$ cat src/rtl/qspi_read_sequencer.sv
// Quad-I/O fast-read sequencer: one 32-bit word per request.
// SCK runs at clk/2 in mode 0; cmd on io[0], then addr, dummy, data on io[3:0].
module qspi_read_sequencer #(
  parameter int unsigned ADDR_W       = 24,
  parameter logic [7:0]  CMD          = 8'hEB,
  parameter int unsigned DUMMY_CYCLES = 6,
  parameter int unsigned CS_GAP       = 2
) (
  input  logic              clk,
  input  logic              rst,
  input  logic              req_valid,
  output logic              req_ready,
  input  logic [ADDR_W-1:0] req_addr,
  output logic              resp_valid,
  output logic [31:0]       resp_data,
  output logic              busy,
  output logic              qspi_ck_o,
  output logic              qspi_cs_o,
  output logic [3:0]        qspi_io_o,
  input  logic [3:0]        qspi_io_i,
  output logic              qspi_io_t
);

  localparam int unsigned GAP_W =
    (CS_GAP < 2) ? 1 : $clog2(CS_GAP + 1);

  localparam logic [3:0] CMD_LAST   = 4'd7;
  localparam logic [3:0] ADDR_LAST  = 4'(ADDR_W / 4 - 1);
  localparam logic [3:0] DUMMY_LAST = 4'(DUMMY_CYCLES - 1);
  localparam logic [3:0] DATA_LAST  = 4'd7;

  localparam logic [GAP_W-1:0] GAP_INIT = GAP_W'(CS_GAP);
  localparam logic [GAP_W-1:0] GAP_DONE = GAP_W'(CS_GAP - 1);
  localparam logic [GAP_W-1:0] GAP_ONE  = GAP_W'(1);

  typedef enum logic [2:0] {
    S_IDLE,
    S_CMD,
    S_ADDR,
    S_DUMMY,
    S_DATA,
    S_DONE
  } state_t;

  state_t            state_q, state_d;
  state_t            nxt_state;
  logic              phase_q, phase_d;
  logic [3:0]        idx_q, idx_d;
  logic [3:0]        nxt_idx;
  logic [ADDR_W-1:0] addr_q, addr_d;
  logic [31:0]       sr_q, sr_d;
  logic [GAP_W-1:0]  gap_q, gap_d;
  logic              cs_q, cs_d;
  logic              ck_q, ck_d;
  logic [3:0]        io_o_q, io_o_d;
  logic              io_t_q, io_t_d;
  logic              rv_q, rv_d;
  logic [31:0]       rdata_q, rdata_d;

  assign req_ready  = (state_q == S_IDLE) && (gap_q == '0);
  assign busy       = (state_q != S_IDLE);
  assign resp_valid = rv_q;
  assign resp_data  = rdata_q;
  assign qspi_ck_o  = ck_q;
  assign qspi_cs_o  = cs_q;
  assign qspi_io_o  = io_o_q;
  assign qspi_io_t  = io_t_q;

  always_comb begin
    state_d   = state_q;
    phase_d   = phase_q;
    idx_d     = idx_q;
    addr_d    = addr_q;
    sr_d      = sr_q;
    gap_d     = gap_q;
    cs_d      = cs_q;
    ck_d      = ck_q;
    io_o_d    = io_o_q;
    io_t_d    = io_t_q;
    rv_d      = 1'b0;
    rdata_d   = rdata_q;
    nxt_state = state_q;
    nxt_idx   = idx_q;
    unique case (state_q)
      S_IDLE: begin
        if (gap_q != '0) gap_d = gap_q - GAP_ONE;
        if (req_valid && req_ready) begin
          state_d = S_CMD;
          idx_d   = CMD_LAST;
          phase_d = 1'b1;
          addr_d  = req_addr;
        end
      end
      S_DONE: begin
        state_d = S_IDLE;
        gap_d   = GAP_DONE;
      end
      default: begin
        if (!phase_q) begin
          phase_d = 1'b1;
          ck_d    = 1'b1;
          if (state_q == S_DATA)
            sr_d = {sr_q[27:0], qspi_io_i};
        end else begin
          // cs still high means launch cycle: enter CMD bit 7 unchanged
          if (!cs_q) begin
            if (idx_q != '0) begin
              nxt_idx = idx_q - 4'd1;
            end else begin
              unique case (state_q)
                S_CMD: begin
                  nxt_state = S_ADDR;
                  nxt_idx   = ADDR_LAST;
                end
                S_ADDR: begin
                  nxt_state = S_DUMMY;
                  nxt_idx   = DUMMY_LAST;
                end
                S_DUMMY: begin
                  nxt_state = S_DATA;
                  nxt_idx   = DATA_LAST;
                end
                default: begin
                  nxt_state = S_DONE;
                  nxt_idx   = '0;
                end
              endcase
            end
          end
          state_d = nxt_state;
          idx_d   = nxt_idx;
          phase_d = 1'b0;
          ck_d    = 1'b0;
          if (nxt_state == S_DONE) begin
            cs_d    = 1'b1;
            io_t_d  = 1'b0;
            io_o_d  = '0;
            rv_d    = 1'b1;
            rdata_d = {sr_q[7:0], sr_q[15:8],
                       sr_q[23:16], sr_q[31:24]};
          end else begin
            cs_d = 1'b0;
            unique case (nxt_state)
              S_CMD: begin
                io_t_d = 1'b1;
                io_o_d = {3'b000, CMD[nxt_idx[2:0]]};
              end
              S_ADDR: begin
                io_t_d = 1'b1;
                io_o_d = addr_q[ADDR_W-1 -: 4];
                addr_d = addr_q << 4;
              end
              default: begin
                io_t_d = 1'b0;
                io_o_d = '0;
              end
            endcase
          end
        end
      end
    endcase
  end

  always_ff @(posedge clk) begin
    if (rst) begin
      state_q <= S_IDLE;
      phase_q <= 1'b0;
      idx_q   <= '0;
      addr_q  <= '0;
      sr_q    <= '0;
      gap_q   <= GAP_INIT;
      cs_q    <= 1'b1;
      ck_q    <= 1'b0;
      io_o_q  <= '0;
      io_t_q  <= 1'b0;
      rv_q    <= 1'b0;
      rdata_q <= '0;
    end else begin
      state_q <= state_d;
      phase_q <= phase_d;
      idx_q   <= idx_d;
      addr_q  <= addr_d;
      sr_q    <= sr_d;
      gap_q   <= gap_d;
      cs_q    <= cs_d;
      ck_q    <= ck_d;
      io_o_q  <= io_o_d;
      io_t_q  <= io_t_d;
      rv_q    <= rv_d;
      rdata_q <= rdata_d;
    end
  end

endmodule

$ cat config.mk
export PLATFORM = asap7
export DESIGN_NAME = qspi_read_sequencer
export DESIGN_NICKNAME = d
export VERILOG_FILES = /design/src/rtl/qspi_read_sequencer.sv
export SDC_FILE = /design/constraint.sdc
export NUM_CORES = 1
export LEC_CHECK = 0
export ABC_CLOCK_PERIOD_IN_PS = 182
export BUFFER_PORTS_ARGS = -buffer_cell BUFx2_ASAP7_75t_R
export CAP_MARGIN = 20
export CORE_UTILIZATION = 52
export CORNER = BC
export DETAILED_ROUTE_END_ITERATION = 12
export PLACE_DENSITY = 0.82
export REMOVE_ABC_BUFFERS = 1
export SLEW_MARGIN = 40
export SYNTH_ARGS = -nofsm -noshare
export SYNTH_HDL_FRONTEND = slang
export SYNTH_SLANG_ARGS = --single-unit
$ cat constraint.sdc
# times in ps, capacitances in fF
create_clock -name clk -period 182 [get_ports clk]
set_input_delay 18.2 -clock clk [delete_from_list [all_inputs] [get_ports clk]]
set_output_delay 18.2 -clock clk [all_outputs]
set_load 1 [all_outputs]
# After elaboration in Yosys (flattened, before gate mapping)
# Memory sizes are Yosys's and may differ from the RTL's.
# Cells that the tools add are included.
# word_totals
ff_bits	106
latchBits	0
ramBits	0
romBits	8
in_bits	31
out_inout_bits	42
wordCells	88
memories	1
# memory_table
memory	words	word_bits	read_ports	rd_ports_with_merged_regs	write_ports	line	text
(name not given)	8	1	1	0	0	146	io_o_d = {3'b000, CMD[nxt_idx[2:0]]};
# op_classes
n_addsub	2
mul	0
n_div	0
n_lt_le_gt_ge	1
eq_ne	12
n_shift	0
n_mux	32
bitwise_logic	3
n_reduce_logical	24
# op_table
op	count
24-bit two-way mux	4
24-bit case mux with 2 select lines	1
4-bit two-way mux	7
3-bit two-way mux	6
4-bit case mux with 2 select lines	2
3-bit case mux with 2 select lines	2
3-bit by 2-bit equality test with 1-bit output, second input constant	3
3-bit equality test, second input constant	3
3-bit case mux with 3 select lines	1
3-bit AND reduction	3
2-bit AND reduction	4
2-bit nonzero test	4
3-bit by 1-bit equality test with 1-bit output, second input constant	2
1-bit two-way mux	6
3-bit nonzero test	2
2-bit OR reduction	3
5-bit AND reduction	1
3-bit by 4-bit less-than comparator with 1-bit output, second input constant	1
2-bit by 1-bit != test with 1-bit output, second input constant	2
2-bit case mux with 2 select lines	1
4-bit AND reduction	1
4-bit nonzero test	1
4-bit OR reduction	1
4-bit by 1-bit subtractor with 4-bit output, second input constant	1
9 further kinds	12

# Depth between registers and ports, before layout
# Gate-level depths: netlist of the first run.
# logic_depth
word_depth	11
depth_mapped	8

# Worst setup path after synthesis of the first run
# Ideal clock, no wire load.
# synth_path
kind	reg2reg
from	reg idx_q[0]
to	reg addr_q[20]
t_arrival_ps	188.9
path_slack_ps	-22.1
path_stages_with_launch	7
path_buffers	1
path_cell_list	DFFHQNx1 -> AND5x2 -> OR3x2 -> AO21x2 -> NAND2x2 -> BUFx6f -> OA211x2
# synth_between
elab_chain_len	8
word_cells_on_any_way	10
cone_classes	eq/ne: 3; mux: 4; reduce/logical: 3
# synth_lines
item	line	text
from (decl)	48	logic [3:0] idx_q, idx_d;
from (signal assigned)	181	idx_q <= idx_d;
4-bit nonzero test (*)	107	if (idx_q != '0) begin
3-bit two-way mux (*)	107	
3-bit two-way mux (*)	106	if (!cs_q) begin
3-bit two-way mux (*)	99	if (!phase_q) begin
3-bit two-way mux (*)	84	unique case (state_q)
3-bit equality test / 3-bit by 2-bit equality test with 1-bit output (equally long branches)	134, 143	
2-bit != test (no source line) / 2-bit nonzero test (equally long branches)	n/a	
5-bit AND reduction (no source line) (*)	n/a	
to (signal assigned)	182	addr_q <= addr_d;
to (decl)	50	logic [ADDR_W-1:0] addr_q, addr_d;
# Every way passes the cells marked *; elsewhere a longest branch is shown, timed or not. The select of a mux whose other input is x is not followed.
# A chain may end at the register's enable or synchronous reset.

# Worst setup path in the final report of the first run
# layout_path
from	reg idx_q[0]
to	reg addr_q[7]
# Same word-level chain as after synthesis.

==> results of run 1 <==
-- registers in the layout (all words and copies together), names as in the netlist --
| register | flops |
|---|---|
| addr_q | 24 |
| gap_q | 2 |
| idx_q | 4 |
| phase_q | 1 |
| qspi_ck_o | 1 |
| qspi_cs_o | 1 |
| qspi_io_o | 4 |
| qspi_io_t | 1 |
| resp_data | 32 |
| resp_valid | 1 |
| sr_q | 32 |
| state_q | 3 |
-- layer usage --
layer / vias to the layer above / track usage, % / routed length, um / part of all wire (%)
M1: 1985 / - / - / -
M2: 2595 / 19.27 / 492 / 38
M3: 249 / 18.50 / 659 / 51
M4: 36 / 3.091 / 120 / 9.2
M5: 0 / 2.585 / 30 / 2.3
M6: 0 / 0 / 0 / 0
M7: - / 0 / 0 / 0
-- layout make-up --
cell class	count	area (um^2)
multi-input cells	276	31.45
well taps	84	2.449
repair buffers	177	15.75
clock buffers	13	1.371
flip-flops and latches	106	30.91
fillers	583	44.10
inverters	74	3.324
clock inverters	3	0.4666
-- placed cells by master (no fill, tap or decap), drive strengths merged, types with 2 or more instances in the layout --
cell type	instances
DFFHQN	106
BUF	190
AO221	5
NAND2	43
INV	76
AND4	2
AND5	2
AOI21	4
AND2	3
NAND3	2
NOR3	2
OAI22	32
NOR2	30
OR3	6
OR2	3
AOI211	16
OA211	40
AO21	30
AND3	35
AOI221	3
OR4	2
OA21	11
-- metrics by stage --
step / power (mW) / utilization [%] / std cells / setup TNS [ps]
floorplan: 1.491 / - / 455 / -9209
global placement: 1.683 / 60.88 / 670 / -329.4
detailed placement: 1.692 / 60.88 / 670 / -405.2
CTS: 2.208 / 65.54 / 726 / -178.1
global route: 2.272 / 66.03 / 733 / -453.1
finish: 2.210 / 66.03 / 733 / -221.2
-- cell families after synthesis --
group / count (synthesis) / synth area share, %
flops: 106 / 44.83
compound gates: 144 / 26.77
simple gates: 130 / 17.81
xor+xnor: 1 / 0.2326
buf+inv: 113 / 10.36
-- path summary, 6_finish.rpt --
path                                   from            end  cells past startpoint
worst max-delay path               idx_q[0]      addr_q[7]                      6
worst min-delay path            req_addr[2]      addr_q[2]                      4
worst min register to register      sr_q[4]  resp_data[28]                      1
worst max register to register     idx_q[0]      addr_q[7]                      6
-- power groups by stage --
| stage | sequential (mW) | combinational (mW) | clock [mW] |
|---|---|---|---|
| after global placement | 1.05 | 0.632 | 0 |
| after global routing | 1.02 | 0.749 | 0.505 |
| after detailed placement | 1.05 | 0.640 | 0 |
| after CTS | 1.01 | 0.714 | 0.480 |
| after floorplan | 1.07 | 0.418 | 0 |
| final | 1.01 | 0.719 | 0.477 |
-- what timing repair did --
action,4_1_cts,5_1_grt
pin swaps,24,7
cloned,4,2
setup endpoints to repair,59,83
setup buffers,6,5
endpoints found under the hold margin,29,1
resized for setup,26,7
hold buffers,30,1
-- worst register-to-register path, stage by stage, from the launching register on --
cell	delay, ps
DFFHQNx1	44
AND5x2	36
OR3x2	19
AO21x2	27
NAND2x2	17
BUFx6f	21
AOI211x1	13
==> metrics.txt, run 1 <==
Hold WC Path Type=in -> reg; CTS Root Cell=BUFx4; Flop pwr share=45.9%; clk slew on worst S/H paths=22 ps; PwrDens=25780 nW/um^2; Antenna diodes=0; Main synth FF type=DFFHQNx1; unrepaired setup endpoints after global routing=true; vias in the first global route=4682; Num CTS Buffers=9; crit-path max cell delay=44 ps; Synth area leader=DFFHQNx1; worst-margin pin slew=66.34 ps; Clock Latency Late Sink=50 ps; part of the power in combinational logic=roughly 33%; I/O pins=73; sequential-to-total area share from yosys stat=44.83%; GRT Util Overall=8.920%; crit-path max FO=9; die width=approximately 14 um; max-slew violations=0; CP endpoint kind=flop; #FFs+latches synth=about 110; Clock Sinks=about 110; Unique masters post-synth=38; DRC=0; Worst path slowest cell=DFFHQNx1; wire length per cell=1.778 um; Required @ worst endpoint=219 ps; Async SR Flop Fraction=0%; height of the die=13.51 um; synth warn=1; max cap viols=0; vias per cell=about 6.6; Int Pwr=1.539 mW; largest net degree at the start of global routing=17; Congestion Overflow GR=0; Max IR drop VDD=between 7 and 8 mV; Clock Skews=3.280 ps; starting density of the core=53.11%; WHS=around 3.2 ps; CTS tree=built; Clock power frac=21.6%; Sw Ratio=30.35%; Synth top cells by count=106 x DFFHQNx1, 73 x INVx1, 42 x NAND2x1; Worst Path Arrival=225 ps; TritonRoute pass-1 iters=3; Final Cell Area=85.72 um^2; Critical Path Source Type=flop; synthesized area=about 69 um^2; row cnt=42; vias=around 4900; Gate Count Post-Synth=494; share of cells above drive strength 1=42.37%; Routed WL=around 1.3 mm; Highest Clock Rate=5308 MHz; mean post-synth cell area=0.1396 um^2; nets=675; outcome=finished, violations left; most common cell in the netlist=DFFHQNx1; critical path's top delay family=simple AND/OR/NAND/NOR gates; Final ANT Viol Nets=0; clock buffer depth=2; area of placed instances=between 70 and 80 um^2; critical path type=reg -> reg; Critical Path, Cell by Cell=AND5x2 > OR3x2 > AO21x2 > NAND2x2 > BUFx6f > AOI211x1; R2R Setup Slk=-6 ps; area added between synthesis and finish=24.32%; switching power=0.6708 mW; CP Buf/Inv Count=1; core area=129.8 um^2; GP Congestion=approximately 0.56; Leakage=approximately 58 nW; Min Clock Period, post-route=188.4 ps; failing checks=setup timing; period utilization=103.5%; pre-CTS setup slack=-9.979 ps; Max-Slew Margin vs Limit=79.27%; Yosys top cell area share=44.83%; Final Hold Viols=0; port bufs=between 70 and 80; Setup-failing EPs final=58; # H-tree levels=3; die footprint=182.6 um^2; synth top area cells=DFFHQNx1 45%, OAI22x1 6.8%, OA211x2 6.8%; first-pass GRT wire length=2.119 mm; DP Wirelength=905.7 um; crit path setup slack, layout=-6.391 ps; drt first-iter violations=130
(Power assumes the default switching activity.)
==> run 2: changes to the inputs <==
--- a/config.mk
+++ b/config.mk
@@ -8,6 +8,7 @@
 export ABC_CLOCK_PERIOD_IN_PS = 182
 export BUFFER_PORTS_ARGS = -buffer_cell BUFx2_ASAP7_75t_R
 export CAP_MARGIN = 20
+export CORE_MARGIN = 1
 export CORE_UTILIZATION = 52
 export CORNER = BC
 export DETAILED_ROUTE_END_ITERATION = 12
==> constraint.sdc (replaced) <==
# times in ps, capacitances in fF
create_clock -name clk -period 182 [get_ports clk]
set_input_delay 18.2 -clock clk [delete_from_list [all_inputs] [get_ports clk]]
set_output_delay 18.2 -clock clk [all_outputs]
set_load 2 [all_outputs]
==> run 2 against run 1 <==
- the flow still finishes with violations (setup timing)
- maximum frequency about the same
- critical path type unchanged
- sequential cell count unchanged
- first-iteration DRC count increased by 28%
==> metrics.txt, run 2 (synthesis results as in run 1) <==
outcome=finished, violations left; failing checks=setup timing; critical path's top delay family=simple AND/OR/NAND/NOR gates; crit-path max cell delay=44 ps; Worst Path Arrival=225 ps; core area=around 130 um^2; TritonRoute pass-1 iters=4; vias in the first global route=~4700; clk slew on worst S/H paths=22 ps; Placed Cells=670; Required @ worst endpoint=around 220 ps; die footprint=182.6 um^2; Final Cell Area=between 80 and 90 um^2; GRT Util Overall=between 8 and 9%; worst-margin pin slew=65.90 ps; nets=675; CTS tree=built; PwrDens=25830 nW/um^2; Antenna diodes=0; wire length per cell=1.774 um; WHS=~3 ps; Clock Skews=3.476 ps; max-slew violations=0; Routed WL=1.300 mm; Final ANT Viol Nets=0; Critical Path, Cell by Cell=AND5x2 > OR3x2 > AO21x2 > NAND2x2 > BUFx6f > AOI211x1; Max IR drop VDD=7.986 mV; commonest non-fill, non-tap cells in the layout=106 x DFFHQNx1, 106 x BUFx2, 72 x INVx1, 46 x BUFx3; share of cells above drive strength 1=around 42%; critical path type=reg -> reg; CTS Root Cell=BUFx4; area added between synthesis and finish=24.32%; GP Congestion=0.5550; unrepaired setup endpoints after global routing=true; Non-Filler Instances=733; Clock Sinks=about 110; starting density of the core=a little over half; Congestion Overflow GR=0; Highest Clock Rate=between 5000 and 6000 MHz; DP Wirelength=905.7 um; height of the die=13.51 um; vias per cell=about 6.6; crit path setup slack, layout=-6.267 ps; Min Clock Period, post-route=188.3 ps; Setup-failing EPs final=55; DRC=0; Hold WC Path Type=in -> reg; max cap viols=0; setup TNS=-212.4 ps; period utilization=103.4%; Fillers=between 500 and 600; clock buffer depth=2; largest net degree at the start of global routing=17; vias=4866; # H-tree levels=3; CP Buf/Inv Count=1; Worst path slowest cell=DFFHQNx1; port bufs=72; row cnt=42; CP endpoint kind=flop; die width=~14 um; Final Hold Viols=0; first-pass GRT wire length=roughly 2.1 mm; Max-Slew Margin vs Limit=79.41%; crit-path max FO=9; Num CTS Buffers=9; Leakage=57.85 nW; I/O pins=73; Clock Latency Late Sink=50 ps; drt first-iter violations=167; Critical Path Source Type=flop; area of placed instances=79.04 um^2
## run 2: final timing paths
check / start / end / slack (ps) / depth (start not counted)
min reg2reg: sr_q[4] / resp_data[28] / 34 / 1
min: req_addr[2] / addr_q[2] / 3 / 4
max reg2reg: idx_q[0] / addr_q[7] / -6 / 6
max: idx_q[0] / addr_q[7] / -6 / 6
## run 2: worst reg2reg max path, delay by kind of cell, from the launching register on
kind	cells	stage delay (ps)
flip-flops	1	44
buffers and inverters	1	20
AO/OA/AOI/OAI	2	40
AND/OR/NAND/NOR	3	72
## run 2: through the flow
stage | utilization, % | power, mW | worst slack [ps]
global route | 66.03 | 2.276 | -9.838
detailed placement | 60.88 | 1.696 | -9.979
finish | 66.03 | 2.214 | -6.267
global placement | 60.88 | 1.687 | -8.666
floorplan | - | 1.495 | -143.4
CTS | 65.55 | 2.214 | -5.684
## run 2: what timing repair did
item / 4_1_cts / 5_1_grt
hold endpoints to repair: 29 / 1
setup endpoints to repair: 59 / 83
setup buffers: 6 / 5
gates resized for setup: 27 / 6
pin swaps: 24 / 7
hold buffers: 30 / 1
cloned: 4 / 2
## run 2: per-layer routing
metal / wire (um) / global-route usage [%] / vias up
M1: - / - / 1985
M2: 489 / 19.27 / 2616
M3: 664 / 18.50 / 227
M4: 115 / 3.091 / 38
M5: 30 / 2.585 / 0
M6: 0 / 0 / 0
M7: 0 / 0 / -
## run 2: area by class of cell
cell class,count,area [um^2],share of cell area (%)
multi-input cells,276,31.45,36.69
flip-flops and latches,106,30.91,36.06
repair buffers,177,15.75,18.37
inverters,74,3.324,3.878
well taps,84,2.449,2.858
clock buffers,13,1.371,1.599
clock inverters,3,0.4666,0.5443
## run 2: where the power goes
group,switching [mW],internal (mW),total (mW),leakage [nW]
clock,0.288,0.188,0.476,1.24
sequential,0.0385,0.976,1.01,17.4
combinational,0.347,0.376,0.723,39.2
==> run 3: changes to the inputs <==
--- a/config.mk
+++ b/config.mk
@@ -5,15 +5,16 @@
 export SDC_FILE = /design/constraint.sdc
 export NUM_CORES = 1
 export LEC_CHECK = 0
-export ABC_CLOCK_PERIOD_IN_PS = 182
-export BUFFER_PORTS_ARGS = -buffer_cell BUFx2_ASAP7_75t_R
+export ABC_CLOCK_PERIOD_IN_PS = 240
 export CAP_MARGIN = 20
 export CORE_MARGIN = 1
-export CORE_UTILIZATION = 52
+export CORE_UTILIZATION = 59
 export CORNER = BC
 export DETAILED_ROUTE_END_ITERATION = 12
+export DONT_BUFFER_PORTS = 1
 export PLACE_DENSITY = 0.82
 export REMOVE_ABC_BUFFERS = 1
+export SETUP_SLACK_MARGIN = 20.0
 export SLEW_MARGIN = 40
 export SYNTH_ARGS = -nofsm -noshare
 export SYNTH_HDL_FRONTEND = slang
==> constraint.sdc (replaced) <==
# times in ps, capacitances in fF
create_clock -name clk -period 240 [get_ports clk]
set_input_delay 24 -clock clk [delete_from_list [all_inputs] [get_ports clk]]
set_output_delay 24 -clock clk [all_outputs]
set_load 2 [all_outputs]
==> run 3 against run 2 <==
- the run now ends clean
- clock power is 11% lower
- clock skew is 0.25 ps higher
- maximum frequency is 15% lower
- total power is 27% lower
- final cell count is 16% lower
- critical endpoint is now resp_data[19]
==> metrics.txt, run 3 (synthesis results as in run 1) <==
crit-path max cell delay=between 40 and 50 ps; Hold Crit Start=req_addr[15]; area added between synthesis and finish=9.579%; Hold WC Path Type=in -> reg; starting density of the core=60.93%; worst-margin pin slew=86.35 ps; die width=12.81 um; Critical Path, Cell by Cell=BUFx3 > AND3x4 > NAND2x1 > OR4x1 > OR2x2 > BUFx10 > OAI22x1; # H-tree levels=3; M2 WL=roughly 440 um; GRT Util Overall=8.530%; Worst Path Arrival=260 ps; critical path's top delay family=simple AND/OR/NAND/NOR gates; crit path setup slack, layout=17.73 ps; Final Hold Viols=0; R2R Setup Slk=around 18 ps; Worst path slowest cell=DFFHQNx1; Critical Path Source Type=flop; TritonRoute pass-1 iters=4; M4 WL post-DR=about 100 um; GP Congestion=0.5215; period utilization=slightly above 90%; commonest non-fill, non-tap cell in the layout=DFFHQNx1; Routed WL=between 1 and 1.5 mm; CTS Root Cell=BUFx4; Clock Sinks=106; PwrDens=21460 nW/um^2; CP endpoint kind=flop; core area=113.2 um^2; Congestion Overflow GR=0; Final ANT Viol Nets=0; port bufs=0; vias per cell=between 7 and 8; share of cells above drive strength 1=29.24%; crit-path max FO=33; height of the die=around 13 um; DP Wirelength=between 700 and 800 um; vias=between 4000 and 5000; Fillers=579; Max IR drop VDD=8.911 mV; Antenna diodes=0; CP Buf/Inv Count=2; nets=between 500 and 600; Non-Filler Instances=615; drt first-iter violations=147; vias in the first global route=4099; Worst Setup SP=idx_q[1]; Num CTS Buffers=9; pre-CTS setup slack=24.54 ps; Clock Latency Late Sink=about 50 ps; Highest Clock Rate=between 4000 and 5000 MHz; unrepaired setup endpoints after global routing=true; wire length on M3=~580 um; FF-to-FF Start=idx_q[1]; wire length per cell=1.863 um; Leakage=45.71 nW; I/O pins=73; Placed Cells=553; commonest non-fill, non-tap cells in the layout=106 x DFFHQNx1, 73 x INVx1, 43 x NAND2x1, 41 x BUFx2, 40 x OA211x2; Required @ worst endpoint=277 ps; DRC=0; die footprint=164.1 um^2; Clock Skews=3.724 ps; Max-Slew Margin vs Limit=between 70% and 80%; register area=30.91 um^2; clock buffer depth=2; clk slew on worst S/H paths=25 ps; outcome=finished, final reports clean; Multi-input gate area=just over 30 um^2; row cnt=39; Setup-failing EPs final=0; max-slew violations=0; CTS tree=built; critical path type=reg -> reg; first-pass GRT wire length=1.864 mm; largest net degree at the start of global routing=41; Min Clock Period, post-route=222.3 ps; max cap viols=0
==> run 3: cell count changes in the layout (fill, tap and decap cells not counted), moves of 2 or more <==
cell     change
BUFx4f       -2
BUFx12f      -2
NAND2x1      +3
BUFx3       -26
NAND2x2      -2
BUFx2       -65
BUFx6f      -19
==> run 3: timing repair <==
action                                  4_1_cts  5_1_grt
endpoints found under the hold margin        33        2
setup buffers                                 0        5
gates resized for setup                       0        1
hold buffers                                 38        2
endpoints found under the setup margin        0       27
==> run 3: power breakdown <==
| group | total (mW) | internal [mW] | switching, mW | leakage [nW] |
|---|---|---|---|---|
| Combinational | 0.430 | 0.197 | 0.233 | 26.7 |
| Clock | 0.424 | 0.173 | 0.250 | 1.68 |
| Sequential | 0.768 | 0.740 | 0.0281 | 17.4 |
==> run 3: layer usage <==
| layer | global-route usage (%) | share of wire [%] | vias to the layer above |
|---|---|---|---|
| M7 | 0 | 0 | - |
| M6 | 0 | 0 | 0 |
| M5 | 2.157 | 2.5 | 0 |
| M4 | 3.449 | 8.9 | 32 |
| M3 | 17.32 | 50 | 211 |
| M2 | 18.70 | 38 | 2363 |
| M1 | - | - | 1761 |
==> run 3: worst paths after layout <==
path,endpoint,cells after the start
worst max-delay path,resp_data[19],7
worst min-delay path,addr_q[15],4
worst max register to register,resp_data[19],7
worst min register to register,resp_data[21],1
==> run 3: through the flow <==
stage               hold slack (ps)  power, mW  cell area [um^2]  utilization, %  setup TNS, ps
detailed placement            25.08      1.196             69.39           61.32              0
global placement              24.41      1.190             69.39           61.32              0
global route                 0.6042      1.664             75.55           66.77              0
finish                        1.188      1.621             75.55           66.77              0
CTS                         0.03827      1.613             74.82           66.13              0
floorplan                     19.26      1.134             65.07               -          -3275
==> run 3: worst reg2reg max path, stage delays in order, from the launching register on <==
cell and delay (ps):
DFFHQNx1 43, BUFx3 19, AND3x4 23, NAND2x1 14, OR4x1 31, OR2x2 19
BUFx10 21, OAI22x1 41
==> run 3: area by class of cell <==
| cell class | count | area share [%] |
|---|---|---|
| sequential | 106 | 40.91 |
| tap | 78 | 3.010 |
| clock buffer | 11 | 1.891 |
| timing repair buffer | 65 | 7.217 |
| multi-input combinational | 276 | 41.01 |
| clock inverter | 5 | 1.640 |
| inverter | 74 | 4.323 |
